## config.mk

```make
export PLATFORM = ihp-sg13g2
export DESIGN_NAME = prog_loader
export DESIGN_NICKNAME = d
export VERILOG_FILES = /design/src/rtl/prog_loader_pkg.sv /design/src/rtl/prog_loader.sv
export SDC_FILE = /design/constraint.sdc
export NUM_CORES = 1
export LEC_CHECK = 0
export ABC_AREA = 1
export ABC_CLOCK_PERIOD_IN_PS = 1800
export BUFFER_PORTS_ARGS = -buffer_cell sg13g2_buf_2
export CAP_MARGIN = 10
export CORE_MARGIN = 30
export CORE_UTILIZATION = 55
export DETAILED_ROUTE_END_ITERATION = 7
export PLACE_DENSITY = 0.81
export SLEW_MARGIN = 40
export SYNTH_ARGS = -nofsm -noshare
export SYNTH_HDL_FRONTEND = slang
export SYNTH_SLANG_ARGS = --single-unit
export TNS_END_PERCENT = 50
```

## constraint.sdc

```tcl
create_clock -name i_clk -period 1.8 [get_ports i_clk]
set_input_delay 0 -clock i_clk [delete_from_list [all_inputs] [get_ports i_clk]]
set_output_delay 0 -clock i_clk [all_outputs]
set_load 0.01 [all_outputs]
```

## src/rtl/prog_loader_pkg.sv

```systemverilog
// Shared CPU definitions: loader state encoding, frame header default and datapath widths.
package prog_loader_pkg;

   localparam int unsigned BYTE_W  = 8;
   localparam int unsigned INSTR_W = 16;

   localparam logic [BYTE_W-1:0] SYNC_DEFAULT = 8'hA5;

   typedef enum logic [2:0] {
      ST_IDLE  = 3'd0,
      ST_LEN   = 3'd1,
      ST_HI    = 3'd2,
      ST_LO    = 3'd3,
      ST_WRITE = 3'd4,
      ST_CHK   = 3'd5,
      ST_RUN   = 3'd6,
      ST_ERR   = 3'd7
   } state_t;

endpackage

```

## src/rtl/prog_loader.sv

```systemverilog
// Serial-link program loader: parses SYNC/LEN/data/CHK frames, writes CPU instruction
// memory one word at a time and holds the CPU in reset until a frame checks out.
module prog_loader
   import prog_loader_pkg::*;
#(
   parameter int unsigned       ADDR_W = 8,
   parameter logic [BYTE_W-1:0] SYNC   = SYNC_DEFAULT
) (
   input  logic               i_clk,
   input  logic               i_rst,
   input  logic [BYTE_W-1:0]  i_byte,
   input  logic               i_valid,
   output logic               o_ready,
   output logic [INSTR_W-1:0] o_instr,
   output logic [ADDR_W-1:0]  o_addr,
   output logic               o_we,
   output logic               o_cpu_rst,
   output logic               o_done,
   output logic               o_err
);

   state_t            state, state_d;
   logic [BYTE_W-1:0] len_q, chk_q;
   logic              take;
   logic              last_word;
   logic              ready_d, we_d, cpu_rst_d, done_d, err_d;

   assign take = i_valid && o_ready;

   // LEN of 0 means a full 2^ADDR_W-word program: the incremented address wraps to 0 then.
   assign last_word = (o_addr + ADDR_W'(1)) == ADDR_W'(len_q);

   // State register
   always_ff @(posedge i_clk) begin
      if (i_rst) state <= ST_IDLE;
      else       state <= state_d;
   end

   // Next-state logic; a SYNC byte only restarts a frame from IDLE, RUN or ERR
   always_comb begin
      state_d = state;
      case (state)
         ST_IDLE:  if (take && i_byte == SYNC) state_d = ST_LEN;
         ST_LEN:   if (take) state_d = ST_HI;
         ST_HI:    if (take) state_d = ST_LO;
         ST_LO:    if (take) state_d = ST_WRITE;
         ST_WRITE: state_d = last_word ? ST_CHK : ST_HI;
         ST_CHK:   if (take) state_d = (i_byte == chk_q) ? ST_RUN : ST_ERR;
         ST_RUN:   if (take && i_byte == SYNC) state_d = ST_LEN;
         ST_ERR:   if (take && i_byte == SYNC) state_d = ST_LEN;
         default:  state_d = ST_IDLE;
      endcase
   end

   // Control outputs decoded from the upcoming state, registered below
   always_comb begin
      ready_d   = 1'b1;
      we_d      = 1'b0;
      cpu_rst_d = 1'b1;
      done_d    = 1'b0;
      err_d     = 1'b0;
      case (state_d)
         ST_WRITE: begin
            ready_d = 1'b0;
            we_d    = 1'b1;
         end
         ST_RUN: begin
            cpu_rst_d = 1'b0;
            done_d    = 1'b1;
         end
         ST_ERR:  err_d = 1'b1;
         default: ;
      endcase
   end

   // Registered outputs and frame datapath (word count, running XOR, address, instruction)
   always_ff @(posedge i_clk) begin
      if (i_rst) begin
         o_ready   <= 1'b1;
         o_we      <= 1'b0;
         o_cpu_rst <= 1'b1;
         o_done    <= 1'b0;
         o_err     <= 1'b0;
         o_addr    <= '0;
         o_instr   <= '0;
         len_q     <= '0;
         chk_q     <= '0;
      end else begin
         o_ready   <= ready_d;
         o_we      <= we_d;
         o_cpu_rst <= cpu_rst_d;
         o_done    <= done_d;
         o_err     <= err_d;
         case (state)
            ST_LEN: if (take) begin
               len_q  <= i_byte;
               chk_q  <= i_byte;
               o_addr <= '0;
            end
            ST_HI: if (take) begin
               o_instr[15:8] <= i_byte;
               chk_q         <= chk_q ^ i_byte;
            end
            ST_LO: if (take) begin
               o_instr[7:0] <= i_byte;
               chk_q        <= chk_q ^ i_byte;
            end
            ST_WRITE: o_addr <= o_addr + ADDR_W'(1);
            default: ;
         endcase
      end
   end

endmodule

```

==> summary.txt, run 1 <==
Outcome
  • Status: completed

Pwr
  • Pwr dens: 352 nW/um^2
  • Total power draw: 1.90 mW
  • Leakage power: ~170 nW
  • Peak VDD IR: 4700 uV

Route
  • Avg Vias per Cell: 5.48
  • Total number of vias: 2199
  • WL/cell: 21.2 um
  • DRC errors left: 0
  • Routed WL: 8520 um
  • Pre-antenna DRT Iters: 4
  • Post-DRT Antenna Nets: 0
  • Initial DRC count: 117

STA
  • Setup TNS: 0 ps
  • Tmin final: 1630 ps
  • Slew Viols, Final: 0
  • Max-Slew Margin vs Limit: 86.5%
  • Post-route clock skew: 5.04 ps
  • Final hold violation count: 0
  • Max-fanout violation count: 0
  • Worst-margin pin slew: 340 ps
  • Setup-failing EPs final: 0
  • RSZ-0062 raised after global routing: false
  • F_max: a little over 600 MHz
  • Final worst-path cycle share: 90.3%

Global routing
  • Largest net degree at the start of global routing: 9
  • First-pass GRT wire length: 13200 um
  • Global-route usage over all layers: 5.26%
  • Vias in the first global route: 2150
  • Antenna violations before repair: 0
  • GRT overflow: 0

Run
  • Maximum Capacitance Violations: 0

Synth
  • Synth cell types: 24
  • Post-synth top area cell: dfrbpq_1
  • Post-synthesis simple-gate area fraction: 20.8%
  • Syn Inst Count: 298
  • Mapped Area: approximately 4500 um^2
  • Post-synth top area share: 52.1%
  • Complex-gate fraction of the synthesized area: 17.6%
  • Largest family of logic cells by synthesized area: simple AND/OR/NAND/NOR gates
  • Mux cell area share after synthesis: 0%
  • Syn Area/Cell: ~15 um^2
  • Seq/Total Area, Yosys: 52.1%
  • Xor/xnor share of the synthesized area: ~3.5%
  • Synth top area cells: dfrbpq_1 (52%), a21oi_1 (10%), o21ai_1 (6.8%)
  • Synth Register Bits: 48
  • Yosys warning count: 1

Hold path
  • Hold path startpoint: i_byte[3]
  • Worst Hold Path Cells: 3
  • Worst min path class: input port to flop

Finish
  • Share of cells above drive strength 1: 15.7%
  • Most frequent cells in the layout: a21oi_1 (52), dfrbpq_1 (48), tiehi (48), nand2_1 (41), buf_2 (39)
  • Area Growth Syn to Fin: 19.6%
  • NumNets Final: around 410
  • Commonest non-fill, non-tap cell in the layout: a21oi_1
  • N_diodes: 0

Worst setup path
  • Setup crit start kind: flop
  • Req. time, crit path: 1910 ps
  • Worst path arrival time: around 1700 ps
  • Crit-path max FO: 7
  • Crit path capture type: flop
  • CP Launch Point: o_addr[1]$_SDFFE_PP0P_
  • Crit Path Class: flop to flop
  • Worst r2r path cells: 12
  • Reg-to-reg startpoint: o_addr[1]$_SDFFE_PP0P_

Floorplan
  • Initial core utilization: 57.5%
  • Die footprint: 22700 um^2
  • Core Area: 7850 um^2
  • TAP cells: 0
  • Cell Rows: 23
  • Ports: 40
  • Die H: around 150 um
  • Die Width: 151 um

Placement
  • RD Place Congestion: 0.506
  • # port buffers: 39
  • Post-DP HPWL: about 7000 um

Clocking
  • CTS resizes: 0
  • CTS tree: done
  • CTS root buf: buf_4
  • Clk Latency, worst-skew pair: 230 ps
  • Sink Count: 48
  • Cts bufs inserted: 9
  • Max clock buf depth: 2
  • CTS H-Tree Depth: 3
  • Clk slew on worst S/H paths: roughly 50 ps
-- what timing repair did --
item | in CTS | in global routing
endpoints found under the hold margin | 3 | 0
setup buffers | 0 | 0
hold buffers | 2 | 0
-- cell families (layout without fill, tap and decap cells) --
| family | Yosys count | count (layout) |
|---|---|---|
| compound gates | 87 | 87 |
| buf+inv | 41 | 97 |
| simple gates | 110 | 110 |
| flops | 48 | 48 |
| other cells | 1 | 48 |
| xor+xnor | 11 | 11 |
-- power breakdown --
| part | total [mW] | internal, mW | switching (mW) |
|---|---|---|---|
| clock network | 0.401 | 0.184 | 0.217 |
| registers | 1.43 | 1.43 | 0.000604 |
| logic | 0.0648 | 0.0188 | 0.0459 |
| total | 1.90 | 1.64 | 0.264 |
-- final cells by class --
cell class                 count  area (um^2)
inverter                      30          165
tie                           48          348
clock buffer                   9          131
timing repair buffer          58          510
multi-input combinational    208         1890
fill                         417         2450
sequential                    48         2350
-- registers in the layout (all words and copies together), names as in the netlist --
| name | count |
|---|---|
| o_instr | 16 |
| len_q | 8 |
| state | 3 |
| chk_q | 8 |
| o_addr | 8 |
| o_ready | 1 |
| o_cpu_rst | 1 |
| o_err | 1 |
| o_we | 1 |
| o_done | 1 |
-- cells in the mapped netlist, drive strengths merged --
cell	n
a21oi	52
a221oi	1
nor4	2
nand3b	2
nor3	4
buf	11
tiehi	1
dfrbpq	48
inv	30
nand3	17
nand2b	9
xnor2	4
o21ai	34
nand4	2
xor2	7
nor2	26
nand2	47
nor2b	1
-- final timing paths --
kind | slack, ps | end
worst max register to register | 170 | o_err$_SDFF_PP0_
worst max-delay path | 170 | o_err$_SDFF_PP0_
worst min-delay path | 10 | chk_q[3]$_SDFFE_PP0P_
worst min register to register | 330 | o_addr[7]$_SDFFE_PP0P_
-- critical path, cell delays in order, from the launching register on --
cell and delay, ps:
dfrbpq_1 260, nand3_1 250, nor2_2 120, nand2_2 100, nor2_2 90, nand3_1 130, nand2_1 80, nand2b_2 50
nand2_2 40, nand3_1 170, nand2_1 110, nand2_2 70, nor2_2 40
-- through the flow --
stage / instances / setup WS [ps] / utilization, % / hold WS, ps / cell area (um^2)
floorplan: 345 / 431 / - / 124 / 4860
global placement: 390 / 310 / 66.7 / 148 / 5240
detailed placement: 390 / 231 / 66.7 / 146 / 5240
CTS: 401 / 196 / 68.8 / 8.89 / 5400
global route: 401 / 12.3 / 68.8 / 13.5 / 5400
finish: 401 / 174 / 68.8 / 14.7 / 5400
-- layer usage --
layer	GRT usage, %	wire length (um)
Metal2	14.0	4710
Metal3	7.77	3570
Metal4	0	226
Metal5	0	12
Power figures use the tool's default switching activity.
==> inputs of run 2 (changes only) <==
--- a/config.mk
+++ b/config.mk
@@ -6,12 +6,13 @@
 export NUM_CORES = 1
 export LEC_CHECK = 0
 export ABC_AREA = 1
-export ABC_CLOCK_PERIOD_IN_PS = 1800
+export ABC_CLOCK_PERIOD_IN_PS = 2100
 export BUFFER_PORTS_ARGS = -buffer_cell sg13g2_buf_2
 export CAP_MARGIN = 10
 export CORE_MARGIN = 30
 export CORE_UTILIZATION = 55
 export DETAILED_ROUTE_END_ITERATION = 7
+export GPL_ROUTABILITY_DRIVEN = 1
 export PLACE_DENSITY = 0.81
 export SLEW_MARGIN = 40
 export SYNTH_ARGS = -nofsm -noshare
==> constraint.sdc (replaced) <==
create_clock -name i_clk -period 2.1 [get_ports i_clk]
set_input_delay 0 -clock i_clk [delete_from_list [all_inputs] [get_ports i_clk]]
set_output_delay 0 -clock i_clk [all_outputs]
set_load 0.01 [all_outputs]
==> run 2 against run 1 <==
Effect of this change:
- utilization decreased by 0.092 points
- maximum frequency grew 3.3%
- hold slack improved by 3.1 ps
- critical path type unchanged
==> summary.txt, run 2 (same netlist as run 1, synthesis figures left out) <==
Finish
  • N_diodes: 0
  • Most flop-heavy register: o_instr
  • NumNets Final: 413
  • Share of cells above drive strength 1: 15.8%
  • Fillers: between 300 and 400
  • Area Growth Syn to Fin: 19.5%
  • Sequential Area: 2350 um^2
  • Max reg flops: 16
  • Commonest non-fill, non-tap cell in the layout: a21oi_1
  • Most frequent cells in the layout: a21oi_1 (52), dfrbpq_1 (48), tiehi (48), nand2_1 (41), buf_2 (39)
  • Multi-input logic area: 1890 um^2
  • Fin cells: 400

Global routing
  • Antenna violations before repair: 0
  • Global-route usage over all layers: 5.18%
  • Largest net degree at the start of global routing: 9
  • GRT overflow: 0
  • First-pass GRT wire length: 13000 um
  • Vias in the first global route: between 2000 and 2500

Worst setup path
  • CP Cell Sequence: nand3_1 -> nor2_2 -> nand2_2 -> nor2_2 -> nand2_2 -> nand3b_1 -> nand2_1 -> nor2_2 -> nand3_1 -> nand2_1 -> nand2_2 -> nor2_2
  • Crit path capture type: flop
  • Worst r2r path cells: 12
  • CP dominant cell by count: nor2_2
  • Crit-path max FO: 7
  • Worst R2R End: o_err$_SDFF_PP0_
  • CP max stage cell: dfrbpq_1
  • CP Launch Point: o_addr[1]$_SDFFE_PP0P_
  • Setup crit start kind: flop
  • Crit Path Class: flop to flop
  • Worst path arrival time: between 1500 and 2000 ps
  • FF-to-FF setup slack: 530 ps
  • Worst Setup EP: o_err$_SDFF_PP0_
  • Req. time, crit path: roughly 2200 ps
  • Reg-to-reg startpoint: o_addr[1]$_SDFFE_PP0P_
  • CP peak stage delay: 250 ps

Placement
  • Post-DP HPWL: 6700 um
  • RD Place Congestion: 0.505
  • # port buffers: 39
  • Pre-CTS WS: 538 ps
  • Inst Count DP: slightly below 400

Pwr
  • Leakage power: between 150 and 200 nW
  • Peak VDD IR: 1900 uV
  • Pwr dens: 302 nW/um^2

STA
  • Setup TNS: 0 ps
  • Max-fanout violation count: 0
  • Fin Hold WS: 17.9 ps
  • F_max: 635 MHz
  • Max-Slew Margin vs Limit: 86.8%
  • Final hold violation count: 0
  • Final worst-path cycle share: 74.9%
  • Worst-margin pin slew: 330 ps
  • RSZ-0062 raised after global routing: false
  • PnR worst setup slack: 526 ps
  • Slew Viols, Final: 0
  • Post-route clock skew: 6.15 ps
  • Tmin final: 1570 ps
  • Setup-failing EPs final: 0

Route
  • Post-DRT Antenna Nets: 0
  • WL/cell: approximately 21 um
  • Avg Vias per Cell: 5.42
  • Total number of vias: 2168
  • Metal4 WL: 308 um
  • DRC errors left: 0
  • Metal3 WL: between 3000 and 4000 um
  • Initial DRC count: 101
  • Pre-antenna DRT Iters: 4
  • Routed WL: 8430 um
  • Routed Metal2 length: 4540 um

Clocking
  • CTS H-Tree Depth: 3
  • Clk Latency, worst-skew pair: approximately 230 ps
  • Max clock buf depth: 2
  • Cts bufs inserted: 9
  • Sink Count: 48
  • Clk slew on worst S/H paths: about 50 ps
  • CTS tree: done
  • CTS root buf: buf_4

Floorplan
  • TAP cells: 0
  • Die footprint: 22700 um^2
  • Core Area: ~8000 um^2
  • Cell Rows: 23
  • Ports: 40
  • Die Width: about 150 um
  • Die H: 151 um
  • Initial core utilization: 57.5%

Run
  • Maximum Capacitance Violations: 0

Outcome
  • Status: completed

Hold path
  • Worst Hold Path Cells: 3
  • Worst min path class: input port to flop
run 2: cell count changes in the layout (fill, tap and decap cells not counted), sizes merged:
cell / delta
buf: -1
run 2: metal layers:
layer	up-vias	track usage [%]	share of wire [%]
Metal3	54	7.72	42
Metal2	932	13.7	54
Metal1	1182	-	-
Metal5	-	0	0
Metal4	0	0.0206	3.7
run 2: final cells by class:
| cell class | instances | area share (%) |
|---|---|---|
| Inverter | 30 | 3.06 |
| Sequential cell | 48 | 43.6 |
| Tie cell | 48 | 6.46 |
| Timing Repair Buffer | 57 | 9.32 |
| Clock buffer | 9 | 2.42 |
| Multi-Input combinational cell | 208 | 35.1 |
run 2: repair_timing:
action                    4_1_cts  5_1_grt
setup buffers                   0        0
hold buffers                    2        0
hold endpoints to repair        4        0
gates resized for setup         0        0
run 2: how the worst min path moves through the flow:
stage          slack [ps]                       end  startpoint
3_3_place_gp          190       state[0]$_SDFF_PP0_       i_rst
4_1_cts                 4     chk_q[3]$_SDFFE_PP0P_   i_byte[3]
3_5_place_dp          200       state[0]$_SDFF_PP0_       i_rst
2_1_floorplan         120  o_instr[11]$_SDFFE_PP0P_   i_byte[3]
5_1_grt                 7     chk_q[3]$_SDFFE_PP0P_   i_byte[3]
6_report               20     chk_q[3]$_SDFFE_PP0P_   i_byte[3]
run 2: report_power, final:
group | internal [mW] | switching [mW]
Clock | 0.158 | 0.186
Sequential | 1.23 | 0.000502
Combinational | 0.0159 | 0.0391
Total | 1.40 | 0.225
run 2: per-stage QoR:
stage	power (mW)	instance area, um^2	util (%)
after CTS	1.64	5390	68.7
after global routing	1.67	5390	68.7
after floorplan	1.28	4860	-
final	1.63	5390	68.7
after detailed placement	1.30	5230	66.7
after global placement	1.30	5230	66.7
run 2: worst max-delay path, delay by kind of cell, from the launching register on:
family           cells  cell delay (ps)
and+or+nand+nor     12             1200
DFF                  1              250
